**config.mk**
```make
export PLATFORM = ihp-sg13g2
export DESIGN_NAME = keypad_entry
export DESIGN_NICKNAME = d
export VERILOG_FILES = /design/src/rtl/smart_room_pkg.sv /design/src/rtl/entry_timer.sv /design/src/rtl/keypad_entry.sv
export SDC_FILE = /design/constraint.sdc
export NUM_CORES = 1
export LEC_CHECK = 0
export BUFFER_PORTS_ARGS = -buffer_cell sg13g2_buf_2
export CAP_MARGIN = 15
export CORE_ASPECT_RATIO = 1.5
export CORE_MARGIN = 20
export CORE_UTILIZATION = 45
export DETAILED_ROUTE_END_ITERATION = 7
export PLACE_DENSITY = 0.66
export SLEW_MARGIN = 20
export SYNTH_ARGS = -nofsm -noshare
export SYNTH_HDL_FRONTEND = slang
export SYNTH_SLANG_ARGS = --single-unit
```
**constraint.sdc**
```tcl
create_clock -name clk -period 1.8 [get_ports clk]
set_input_delay 0 -clock clk [delete_from_list [all_inputs] [get_ports clk]]
set_output_delay 0 -clock clk [all_outputs]
set_load 0.03 [all_outputs]
```
**src/rtl/smart_room_pkg.sv**
```systemverilog
// Shared keypad definitions: special key codes, blank digit value and entry state encoding.
package smart_room_pkg;

    localparam logic [3:0] KEY_BACKSPACE = 4'hB;
    localparam logic [3:0] KEY_CLEAR     = 4'hC;
    localparam logic [3:0] BLANK_DIGIT   = 4'hF;

    typedef enum logic [1:0] {
        IDLE    = 2'd0,
        COLLECT = 2'd1,
        READY   = 2'd2
    } entry_state_e;

    function automatic logic is_digit(input logic [3:0] k);
        return k <= 4'd9;
    endfunction

endpackage

```
**src/rtl/entry_timer.sv**
```systemverilog
// Inactivity counter: counts enabled cycles since the last restart and flags the final one.
module entry_timer #(
    parameter int unsigned TIMEOUT_CYCLES = 1000000
) (
    input  logic clk,
    input  logic rst,
    input  logic enable,
    input  logic restart,
    output logic expire
);

    localparam int unsigned CW = $clog2(TIMEOUT_CYCLES);
    localparam logic [CW-1:0] LAST = CW'(TIMEOUT_CYCLES - 1);

    logic [CW-1:0] cnt_q;

    always_ff @(posedge clk or posedge rst) begin
        if (rst) begin
            cnt_q <= '0;
        end else if (!enable || restart || expire) begin
            cnt_q <= '0;
        end else begin
            cnt_q <= cnt_q + 1'b1;
        end
    end

    assign expire = enable && (cnt_q == LAST);

endmodule

```
**src/rtl/keypad_entry.sv**
```systemverilog
// Assembles keypad digits into a four-digit candidate code, blank until complete.
// Optional inactivity timeout is built when ENTRY_TIMEOUT_EN is defined.
module keypad_entry
    import smart_room_pkg::*;
#(
    parameter int unsigned TIMEOUT_CYCLES = 1000000
) (
    input  logic       clk,
    input  logic       rst,
    input  logic [3:0] key,
    input  logic       key_valid,
    output logic [3:0] ipass0,
    output logic [3:0] ipass1,
    output logic [3:0] ipass2,
    output logic [3:0] ipass3,
    output logic       entry_valid,
    output logic       entry_done,
    output logic [2:0] digit_count,
    output logic       timed_out
);

    if (TIMEOUT_CYCLES < 2) begin : g_bad_timeout
        $error("keypad_entry: TIMEOUT_CYCLES must be at least 2");
    end

    entry_state_e state_q;
    logic [3:0]   buf_q   [4];
    logic [3:0]   ipass_q [4];
    logic [2:0]   cnt_q;
    logic         entry_valid_q;
    logic         entry_done_q;
    logic         timed_out_q;

    logic key_digit_c;
    logic accept_c;
    logic expire_c;
    logic timeout_c;

    assign key_digit_c = is_digit(key);
    assign accept_c    = key_valid && (key_digit_c || key == KEY_BACKSPACE || key == KEY_CLEAR);

`ifdef ENTRY_TIMEOUT_EN
    entry_timer #(
        .TIMEOUT_CYCLES(TIMEOUT_CYCLES)
    ) u_timer (
        .clk    (clk),
        .rst    (rst),
        .enable (state_q != IDLE),
        .restart(accept_c),
        .expire (expire_c)
    );
`else
    assign expire_c = 1'b0;
`endif

    // An accepted key on the expiry cycle takes priority over the timeout.
    assign timeout_c = expire_c && !accept_c;

    always_ff @(posedge clk or posedge rst) begin
        if (rst) begin
            state_q       <= IDLE;
            cnt_q         <= 3'd0;
            entry_valid_q <= 1'b0;
            entry_done_q  <= 1'b0;
            timed_out_q   <= 1'b0;
            for (int i = 0; i < 4; i++) begin
                buf_q[i]   <= BLANK_DIGIT;
                ipass_q[i] <= BLANK_DIGIT;
            end
        end else begin
            entry_done_q <= 1'b0;
            timed_out_q  <= 1'b0;
            if (timeout_c || (accept_c && key == KEY_CLEAR)) begin
                state_q       <= IDLE;
                cnt_q         <= 3'd0;
                entry_valid_q <= 1'b0;
                timed_out_q   <= timeout_c;
                for (int i = 0; i < 4; i++) begin
                    buf_q[i]   <= BLANK_DIGIT;
                    ipass_q[i] <= BLANK_DIGIT;
                end
            end else if (accept_c) begin
                case (state_q)
                    IDLE: begin
                        if (key_digit_c) begin
                            buf_q[0] <= key;
                            cnt_q    <= 3'd1;
                            state_q  <= COLLECT;
                        end
                    end
                    COLLECT: begin
                        if (key_digit_c) begin
                            buf_q[cnt_q[1:0]] <= key;
                            cnt_q             <= cnt_q + 3'd1;
                            if (cnt_q == 3'd3) begin
                                ipass_q[0]    <= buf_q[0];
                                ipass_q[1]    <= buf_q[1];
                                ipass_q[2]    <= buf_q[2];
                                ipass_q[3]    <= key;
                                entry_valid_q <= 1'b1;
                                entry_done_q  <= 1'b1;
                                state_q       <= READY;
                            end
                        end else begin
                            buf_q[cnt_q[1:0] - 2'd1] <= BLANK_DIGIT;
                            cnt_q                    <= cnt_q - 3'd1;
                            if (cnt_q == 3'd1) begin
                                state_q <= IDLE;
                            end
                        end
                    end
                    READY: begin
                        entry_valid_q <= 1'b0;
                        state_q       <= COLLECT;
                        for (int i = 0; i < 4; i++) begin
                            ipass_q[i] <= BLANK_DIGIT;
                        end
                        if (key_digit_c) begin
                            buf_q[0] <= key;
                            buf_q[1] <= BLANK_DIGIT;
                            buf_q[2] <= BLANK_DIGIT;
                            buf_q[3] <= BLANK_DIGIT;
                            cnt_q    <= 3'd1;
                        end else begin
                            buf_q[3] <= BLANK_DIGIT;
                            cnt_q    <= 3'd3;
                        end
                    end
                    default: begin
                        state_q <= IDLE;
                        cnt_q   <= 3'd0;
                    end
                endcase
            end
        end
    end

    assign ipass0      = ipass_q[0];
    assign ipass1      = ipass_q[1];
    assign ipass2      = ipass_q[2];
    assign ipass3      = ipass_q[3];
    assign entry_valid = entry_valid_q;
    assign entry_done  = entry_done_q;
    assign digit_count = cnt_q;
    assign timed_out   = timed_out_q;

endmodule

```
* Yosys cells after proc, flatten, opt, wreduce, memory -nomap -nowiden
Index checks and enable logic that the tools add are counted.
** Storage, ports and cells
- Register bits after elaboration :: 39
- Bits in latches :: 0
- Bits in writable memories :: 0
- ROM bits :: 0
- Word-level logic and storage cells :: 91
- Memories :: 0
** Cells by class
- Add/sub/neg operators :: 3
- $mul :: 0
- Div/mod/pow operators :: 0
- Magnitude comparators :: 5
- Eq/ne operators :: 12
- Shift-type cells :: 0
- Muxes and demuxes :: 40
- Bitwise logic cells :: 3
- Reduce and logical (&&, ||, !) cells :: 16
** Operators with widths (count)
- 2-to-1 mux 16 bit :: 7
- case mux 16 bit (2 select lines) :: 1
- case mux 12 bit (2 select lines) :: 1
- bitwise mux 16 bit :: 1
- demux 4 bit (select 2 bit) :: 2
- bitwise OR 16 bit :: 1
- 2-to-1 mux 2 bit :: 7
- 2-to-1 mux 12 bit :: 1
- 2-to-1 mux 3 bit :: 4
- 2-to-1 mux 4 bit :: 3
- != test 3 bit (second input constant) :: 4
- case mux 4 bit (3 select lines) :: 1
- AND reduction 4 bit :: 3
- 2-to-1 mux 1 bit :: 9
- case mux 3 bit (3 select lines) :: 1
- equality test 4 bit (second input constant) :: 2
- != test 4 bit (second input constant) :: 2
- greater-or-equal comparator 3 bit (second input constant) :: 2
- less-than comparator 3 x 1 -> 1 bit (second input constant) :: 2
- inverter 2 -> 3 bit :: 2
- case mux 2 bit (3 select lines) :: 1
- less-or-equal comparator 4 bit (second input constant) :: 1
- logical AND 1 bit :: 4
- AND reduction 2 bit :: 2
- other kinds (14) :: 15

* Logic depth before layout (Yosys ltp)
Gate-level depths: netlist of run 1.
- Depth in word-level cells :: 11
- Mapped depth :: 7
- Mapped depth without buffers :: 5

* Worst setup path before layout of run 1
Ideal clock, no wire load.
- Kind :: flip-flop to flip-flop
- Start point :: reg state_q[0]
- End point :: reg ipass_q, in the netlist ipass0[1]
- Library setup time :: 118 ps
- Arrival time :: 1153 ps
- Required time :: 1682 ps
- Path slack :: 529 ps
- Stages on the path, launching flop included :: 8
- Buffers on the path :: 2
- Clock period less this slack :: 1271 ps
- Path through :: dfrbpq_1 -> inv_1 -> nor2_1 -> nand3_1 -> a21o_1 -> buf_4 -> buf_8 -> mux2_1
** Between the ends
- Longest elaborated chain between the ends :: 4
- Elaborated cells between the ends (all ways) :: 9
** RTL lines
- start, declared :: line keypad_entry.sv:26 : entry_state_e state_q;
- start signal, assigned :: line keypad_entry.sv:61 : state_q <= IDLE;
- start signal, assigned :: line keypad_entry.sv:74 : state_q <= IDLE;
- start signal, assigned :: line keypad_entry.sv:88 : state_q <= COLLECT;
- equality test 2 bit / equality test 2 x 1 -> 1 bit (equally long branches) :: line keypad_entry.sv:83 : case (state_q)
- case mux 16 bit (2 select lines) :: line keypad_entry.sv:83
- 2-to-1 mux 16 bit :: line keypad_entry.sv:82 : end else if (accept_c) begin
- 2-to-1 mux 16 bit :: line keypad_entry.sv:73 : if (timeout_c || (accept_c && key == KEY_CLEAR)) begin
- end, declared :: line keypad_entry.sv:28 : logic [3:0] ipass_q [4];
Several ways; a longest one is shown, not always the timed one. The select of a mux whose other input is x is not followed.
A chain may end at the register's enable or synchronous reset.

* Final worst setup path of run 1
- Start point :: reg state_q[0]
- End point :: reg ipass_q, in the netlist ipass2[1]
Same word-level chain as after synthesis.

==> results of run 1 <==
## path summary, 6_finish.rpt
path                                               to  depth (start not counted)  slack (ps)
setup reg to reg                ipass2[1]$_DFFE_PP1P_                          7         290
max in group asynchronous  digit_count[0]$_DFFE_PP0P_                          4        1240
min in group clk                buf_q[12]$_DFFE_PP1P_                          3          70
hold / removal                  ipass0[1]$_DFFE_PP1P_                          2          50
hold reg to reg                 buf_q[15]$_DFFE_PP1P_                          2         310
setup / recovery                ipass2[1]$_DFFE_PP1P_                          7         290
## per-layer routing
metal | global-route usage, % | share of wire, %
Metal3 | 7.541 | 39
Metal2 | 15.77 | 58
Metal5 | 0 | 0
Metal4 | 0 | 3.4
## worst register-to-register path, delay by kind of cell, from the launching register on
family,cells,stage delay (ps)
buffers and inverters,3,430
AO/OA/AOI/OAI,1,180
multiplexers,1,170
flip-flops,1,240
AND/OR/NAND/NOR,2,380
## cell type report
cell class,instances,area [um^2],share of cell area (%)
Timing Repair Buffer,47,399.2,10.00
Clock buffer,9,130.6,3.274
Multi-Input combinational cell,145,1569,39.34
Clock inverter,5,27.22,0.6821
Tie cell,1,7.258,0.1819
Sequential cell,35,1715,42.97
Inverter,26,141.5,3.547
## cells in the final DEF (no fill, tap or decap), types with 2 or more instances in the layout
cell       n
dfrbpq_1  35
inv_1     31
buf_2     27
mux2_1    20
buf_1     19
nor2_1    16
o21ai_1   15
a21o_1    13
a21oi_1   12
nand2_1   11
or2_1      9
and2_1     9
buf_4      9
nor2b_1    7
a221oi_1   6
nor4_1     5
nand2b_1   4
nand3_1    4
nor3_1     4
a22oi_1    4
nand4_1    2
## synthesized netlist by cell type (2+ instances only)
cell type and n:
buf_1 8, nand4_1 2, nand3_1 4, a221oi_1 6, inv_1 26, nand2_1 11, o21ai_1 15, a21oi_1 12
mux2_1 20, nand2b_1 4, a21o_1 13, nor2b_1 7, a22oi_1 4, nor2_1 16, dfrbpq_1 35, or2_1 9
nor3_1 4, nor4_1 5, and2_1 9
## through the flow
step	setup WS, ps	utilization (%)	cell area [um^2]	hold slack [ps]	total power, W
2_1_floorplan	529.1	-	3538	121.6	0.002452
3_3_place_gp	390.5	50.07	3816	224.9	0.002756
4_1_cts	304.3	52.36	3990	32.03	0.003147
6_report	291.0	52.36	3990	45.19	0.003111
5_1_grt	133.4	52.36	3990	31.80	0.003303
3_5_place_dp	318.0	50.07	3816	233.8	0.002766
## report_power, final
group	internal, W	switching (W)	total, W
clock network	0.000191	0.000182	0.000373
logic	0.000475	0.000610	0.00108
registers	0.00152	0.000129	0.00165
## logic make-up after synthesis
family                    share of synthesized area (%)
and+or+nand+nor                                   18.41
muxes                                             10.26
xor gates and xnor gates                         0.4103
DFF                                               48.46
AOI/OAI and AO/OA                                 15.28
buffers and inverters                             6.975
other                                            0.2051
## sequential cells by signal, indices dropped and copies added, names as in the netlist
| name | cells |
|---|---|
| buf_q | 12 |
| ipass1 | 4 |
| state_q | 2 |
| entry_done | 1 |
| ipass0 | 4 |
| ipass3 | 4 |
| entry_valid | 1 |
| digit_count | 3 |
| ipass2 | 4 |
==> results_dict.tcl, run 1 <==
set metrics [dict create \
    yosysSeqAreaShare_pct 48.46 \
    num_antenna_cells 0 \
    final_nets 272 \
    cp-end-kind "flip-flop" \
    die_h_um 148.6 \
    reg2reg_from "state_q[0]$_DFFE_PP0P_" \
    min_period_ps 1509 \
    synth_nets 225 \
    drt_pass1_iterations 4 \
    drc 0 \
    cts_tree "done" \
    path_common_cell "buf_1" \
    hold_path_class "input pin to async pin" \
    post_synth.cell_area_avg_um2 16.23 \
    dr_wl_metal4_um 210 \
    io_buffers 27 \
    tns_ps 0 \
    pin_count 29 \
    clock-sinks 35 \
    area_growth_syn_to_layout_pct 12.77 \
    via_per_inst 5.806 \
    netlist_area_um2 3538 \
    drt_wl_total_mm 6.267 \
    fin_skew_ps 8.055 \
    routed-via-count 1556 \
    globalplace.congestion 0.4742 \
    die_width_um 112.4 \
    critPathRequiredTime_ps 1900 \
    antenna_found_initial 0 \
    cts_root_buffer "buf_4" \
    setup_viol 0 \
    drtIter0Drc 82 \
    yosysWarnings 1 \
    ctsHoldBuffers 1 \
    place_inst 253 \
    synth_area_leaders "dfrbpq_1, mux2_1, a21o_1, inv_1, o21ai_1" \
    grt_pass1_vias 1613 \
    coreArea_um2 7620 \
    period_share_pct 83.84 \
    max_freq_mhz 662.7 \
    worstMarginPinSlew_ps 287.1 \
    clk_pin_slew_worst_paths_ps 40 \
    tap_cells 0 \
    ant_nets 0 \
    crit_chain "inv_1 > nor2_1 > nand3_1 > buf_1 > a21o_1 > buf_1 > mux2_1" \
    slew_headroom_pct 88.55 \
    synth_largest_area_cell "dfrbpq_1" \
    clk_path_buf_depth 2 \
    vdd_drop_max_mv 3.016 \
    post-cts-setup-buffer-count 0 \
    grt_first_pass_wirelength_mm 9.964 \
    report.final.slew_viol_count 0 \
    synth-main-ff-cell "dfrbpq_1" \
    crit_buf_inv 3 \
    synth_top_area_share_pct 48.46 \
    hpwlAfterDp_mm 4.958 \
    crit_family "buffers and inverters" \
    critPathKind "flip-flop to flip-flop" \
    overflow 0 \
    cpPeakStageDelay_ps 240 \
    cts.repair.resized 0 \
    power.density_nw_per_um2 779.8 \
    die-area_um2 16700 \
    critPathMaxFanout 8 \
    rsz0062_at_grt "false" \
    cp.arrival_ps 1610 \
    drv_cap 0 \
    grt_max_degree 9 \
    wl_metal3_mm 2.425 \
    start_kind "flip-flop" \
    metal2Wirelength_mm 3.632 \
    drive_gt1_share_pct 13.81 \
    leakage_nw 242.5 \
    status "complete, no violations" \
    row_count 28 \
    nFillCells 454 \
    finalNonFillerCells 268 \
    wl_per_cell_um 23.38 \
    h-tree-depth 3 \
    synthCells 218 \
    crit_slowest_cell "dfrbpq_1" \
    grt_usage_pct 5.555 \
    drv_fanout 0 \
    finalHoldViolCount 0 \
    critPathLaunch "state_q[0]$_DFFE_PP0P_" \
    ys_types 27 \
    clk_latency_ps 220 \
    cts_buffers 9 \
    synth_seq_cells 35 \
    initial_core_util_pct 46.43 \
]
(Power assumes the default switching activity.)
==> run 2: changes to the inputs <==
- PLACE_DENSITY: 0.66 -> 0.69
- clock period: 1.8 -> 1.2 ns (I/O delays scaled with it)
==> run 2 against run 1 <==
  * Design area rose by 3.8%
  * Largest cell class unchanged
  * Fmax increased by 37%
  * First-iteration DRC count down 23%
  * Global-route usage decreased by 0.13 points
  * Critical path depth decreased by 2
  * Critical endpoint is now ipass1[0]$_DFFE_PP1P_
==> results_dict.tcl, run 2 (synthesized netlist as in run 1, its figures left out) <==
set metrics [dict create \
    status "complete, no violations" \
    drive_gt1_share_pct 18.15 \
    row_count 28 \
    h-tree-depth 3 \
    drt_pass1_iterations 4 \
    cp-end-kind "flip-flop" \
    nFillCells 442 \
    grt_max_degree 9 \
    drv_cap 0 \
    via_per_inst 5.641 \
    ant_nets 0 \
    min_period_ps 1103 \
    final_common_cell "dfrbpq_1" \
    reg2reg_slack_ps 100 \
    rsz0062_at_grt "false" \
    period_share_pct 91.90 \
    post-route-cell-area_um2 4142 \
    coreArea_um2 7620 \
    total_power_w 0.004739 \
    grt_pass1_vias 1601 \
    final_cell_mix "dfrbpq_1, buf_2, inv_1" \
    leakage_nw 236.6 \
    placed_cell_area_um2 3926 \
    cp.arrival_ps 1200 \
    multi_input_area_um2 1591 \
    die-area_um2 16700 \
    drtIter0Drc 63 \
    clk_latency_ps 210 \
    overflow 0 \
    max_freq_mhz 906.8 \
    fin_skew_ps 3.535 \
    drv_fanout 0 \
    io_buffers 27 \
    drc 0 \
    initial_core_util_pct 46.43 \
    cts_root_buffer "buf_4" \
    dp_slack_ps -12.16 \
    setup_viol 0 \
    worstMarginPinSlew_ps 250.7 \
    num_antenna_cells 0 \
    timing.final.ws_setup_ps 97.20 \
    globalplace.congestion 0.4867 \
    cts_tree "done" \
    critPathRequiredTime_ps 1300 \
    largest_register "buf_q" \
    die_width_um 112.4 \
    grt_first_pass_wirelength_mm 9.784 \
    clk_pin_slew_worst_paths_ps 40 \
    die_h_um 148.6 \
    routed-via-count 1585 \
    cpPeakStageDelay_ps 250 \
    vdd_drop_max_mv 9.129 \
    crit_slowest_cell "dfrbpq_1" \
    hold_path_class "input pin to flip-flop" \
    tap_cells 0 \
    critPathKind "flip-flop to flip-flop" \
    critPathMaxFanout 8 \
    report.final.slew_viol_count 0 \
    largest_reg_flops 12 \
    hpwlAfterDp_mm 5.053 \
    clk_path_buf_depth 2 \
    final_nets 285 \
    crit_chain "nor2b_2 > or2_1 > buf_8 > nor4_1 > a21o_1" \
    ff_latch_area_um2 1715 \
    grt_usage_pct 5.422 \
    finalHoldViolCount 0 \
    drt_wl_total_mm 6.172 \
    wl_per_cell_um 21.96 \
    area_growth_syn_to_layout_pct 17.08 \
    start_kind "flip-flop" \
    pin_count 29 \
    power.density_nw_per_um2 1144 \
    timing.hold.ws_ps 62.70 \
    antenna_found_initial 0 \
    slew_headroom_pct 90.00 \
    clock-sinks 35 \
    cts_buffers 9 \
]
## run 2: metal layers
metal / wire length (um) / track usage, %
Metal2: 3518 / 14.98
Metal3: 2420 / 7.672
Metal4: 233 / 0
Metal5: 0 / 0
## run 2: critical path: cells and delay by family (launching register included)
kind / cells / cell delay [ps]
compound gates: 1 / 110
buf+inv: 1 / 120
simple gates: 3 / 510
flops: 1 / 250
## run 2: what timing repair did
action,in CTS,in global routing
gates resized for setup,0,5
setup endpoints to repair,0,26
endpoints found under the hold margin,1,0
hold buffers,1,0
setup buffers,0,3
## run 2: path summary, 6_finish.rpt
path / startpoint / to / depth (start not counted)
worst max-delay path: state_q[1]$_DFFE_PP0P_ / ipass1[0]$_DFFE_PP1P_ / 5
worst min register to register: buf_q[15]$_DFFE_PP1P_ / buf_q[15]$_DFFE_PP1P_ / 2
worst max register to register: state_q[1]$_DFFE_PP0P_ / ipass1[0]$_DFFE_PP1P_ / 5
min in group asynchronous: rst / ipass0[2]$_DFFE_PP1P_ / 2
worst min-delay path: key[0] / buf_q[12]$_DFFE_PP1P_ / 3
max in group asynchronous: rst / state_q[1]$_DFFE_PP0P_ / 3
## run 2: power breakdown
group          total [W]  internal [W]  switching, W
Combinational    0.00172      0.000776      0.000948
Clock           0.000543      0.000287      0.000256
Sequential       0.00247       0.00229      0.000185
## run 2: final cells by class
| class | count | share of cell area (%) |
|---|---|---|
| clock buffers | 9 | 3.154 |
| clock inverters | 5 | 0.6570 |
| inverters | 26 | 3.460 |
| multi-input cells | 145 | 38.41 |
| flip-flops and latches | 35 | 41.39 |
| tie cells | 1 | 0.1752 |
| repair buffers | 60 | 12.75 |
## run 2: through the flow
stage                     util [%]  instances  setup TNS (ps)
final                        54.36        281               0
after global routing         54.36        281               0
after CTS                    53.81        278               0
after detailed placement     51.52        263          -61.54
after global placement       51.52        263               0
after floorplan                  -        218               0
==> run 3: changes to the inputs <==
- MAX_ROUTING_LAYER: unset -> Metal4
==> run 3 against run 2 <==
  * Largest cell class unchanged
  * Sequential power about the same
  * Clock power about the same
  * Non-clock buffer count unchanged
  * Sequential share of layout area unchanged
  * Count of clock-buffer cells in the layout unchanged
  * Flip-flop and latch count unchanged
  * Design area unchanged
  * First-iteration DRC count down 21%
  * Die area unchanged
  * Total power about the same
  * Critical endpoint is now ipass1[3]$_DFFE_PP1P_
==> results_dict.tcl, run 3 (synthesized netlist as in run 1, its figures left out) <==
set metrics [dict create \
    die_h_um 148.6 \
    drtIter0Drc 50 \
    reg2reg_from "digit_count[0]$_DFFE_PP0P_" \
    setup_viol 0 \
    drv_fanout 0 \
    ant_nets 0 \
    largest_reg_flops 12 \
    critPathLaunch "digit_count[0]$_DFFE_PP0P_" \
    initial_core_util_pct 46.43 \
    io_buffers 27 \
    pin_count 29 \
    drive_gt1_share_pct 18.15 \
    largest_register "buf_q" \
    hpwlAfterDp_mm 5.053 \
    critPathKind "flip-flop to flip-flop" \
    max_freq_mhz 899.5 \
    grt_first_pass_wirelength_mm 9.835 \
    cp.arrival_ps 1210 \
    status "complete, no violations" \
    start_kind "flip-flop" \
    place_inst 263 \
    critPathMaxFanout 8 \
    period_share_pct 92.65 \
    overflow 0 \
    nFillCells 442 \
    die_width_um 112.4 \
    row_count 28 \
    hold_path_class "input pin to flip-flop" \
    report.final.slew_viol_count 0 \
    h-tree-depth 3 \
    finalNonFillerCells 281 \
    reg2reg_slack_ps 90 \
    cts_tree "done" \
    antenna_found_initial 0 \
    power.density_nw_per_um2 1145 \
    worstMarginPinSlew_ps 242.1 \
    r2r-end "ipass1[3]$_DFFE_PP1P_" \
    crit_end "ipass1[3]$_DFFE_PP1P_" \
    metal2Wirelength_mm 3.505 \
    via_per_inst 5.733 \
    cts_buffers 9 \
    routed-via-count 1611 \
    slew_headroom_pct 90.34 \
    critPathRequiredTime_ps 1300 \
    final_cell_mix "dfrbpq_1, buf_2, inv_1" \
    total_power_w 0.004742 \
    coreArea_um2 7620 \
    vdd_drop_max_mv 9.150 \
    drt_wl_total_mm 6.197 \
    clk_path_buf_depth 2 \
    num_antenna_cells 0 \
    globalplace.congestion 0.5983 \
    highest_layer "Metal4" \
    fin_skew_ps 4.469 \
    drc 0 \
    clock-sinks 35 \
    min_period_ps 1112 \
    rsz0062_at_grt "false" \
    cp-end-kind "flip-flop" \
    final_common_cell "dfrbpq_1" \
    tap_cells 0 \
    dr_wl_metal4_um 284 \
    grt_pass1_vias 1612 \
    drt_pass1_iterations 4 \
    drv_cap 0 \
    clk_latency_ps 210 \
    clk_pin_slew_worst_paths_ps 40 \
    finalHoldViolCount 0 \
    final_nets 285 \
    cts_root_buffer "buf_4" \
    wl_metal3_mm 2.407 \
    leakage_nw 236.6 \
    r2r_cells 5 \
    die-area_um2 16700 \
    wl_per_cell_um 22.05 \
    area_growth_syn_to_layout_pct 17.08 \
    grt_max_degree 9 \
    grt_usage_pct 7.563 \
]
[run 3: worst min-delay path by stage]
| stage | cells after the start | endpoint | from |
|---|---|---|---|
| after CTS | 3 | buf_q[12]$_DFFE_PP1P_ | key[0] |
| after floorplan | 2 | buf_q[4]$_DFFE_PP1P_ | key_valid |
| after detailed placement | 3 | buf_q[4]$_DFFE_PP1P_ | key_valid |
| after global placement | 3 | buf_q[4]$_DFFE_PP1P_ | key_valid |
| after global routing | 3 | buf_q[12]$_DFFE_PP1P_ | key[0] |
| final | 3 | buf_q[12]$_DFFE_PP1P_ | key[0] |
[run 3: worst max-delay path, cell delays in order (launching register included)]
cell      delay [ps]
dfrbpq_1         220
nor2b_1          160
nand3_1          160
a21o_2           200
buf_4            120
mux2_1           140
[run 3: final cells by class]
class / count / area [um^2] / area share [%]
Sequential cell: 35 / 1715 / 41.39
Clock inverter: 5 / 27.22 / 0.6570
Timing Repair Buffer: 60 / 528.0 / 12.75
Multi-Input combinational cell: 145 / 1591 / 38.41
Inverter: 26 / 143.3 / 3.460
Clock buffer: 9 / 130.6 / 3.154
Tie cell: 1 / 7.258 / 0.1752
[run 3: timing repair]
item	CTS	global route
setup buffers	0	3
endpoints found under the hold margin	1	0
gates resized for setup	0	5
hold buffers	1	0
setup endpoints to repair	0	26
[run 3: stage by stage]
step                setup TNS (ps)  cell area [um^2]  hold slack [ps]  utilization [%]  setup WS, ps
finish                           0              4142            64.25            54.36         88.23
global route                     0              4142            68.49            54.36         2.822
CTS                              0              4101            59.24            53.81         1.302
detailed placement          -61.54              3926            230.1            51.52        -12.16
global placement                 0              3926            234.7            51.52         14.77
floorplan                        0              3542            121.6                -         9.612
[run 3: where the power goes]
part / internal (W) / switching [W]
Sequential: 0.00229 / 0.000185
Combinational: 0.000776 / 0.000951
Clock: 0.000287 / 0.000257
Total: 0.00335 / 0.00139
[run 3: routing by layer]
| metal | track usage [%] | up-vias |
|---|---|---|
| Metal5 | - | - |
| Metal4 | 0 | 0 |
| Metal3 | 7.672 | 40 |
| Metal2 | 14.98 | 681 |
| Metal1 | - | 890 |
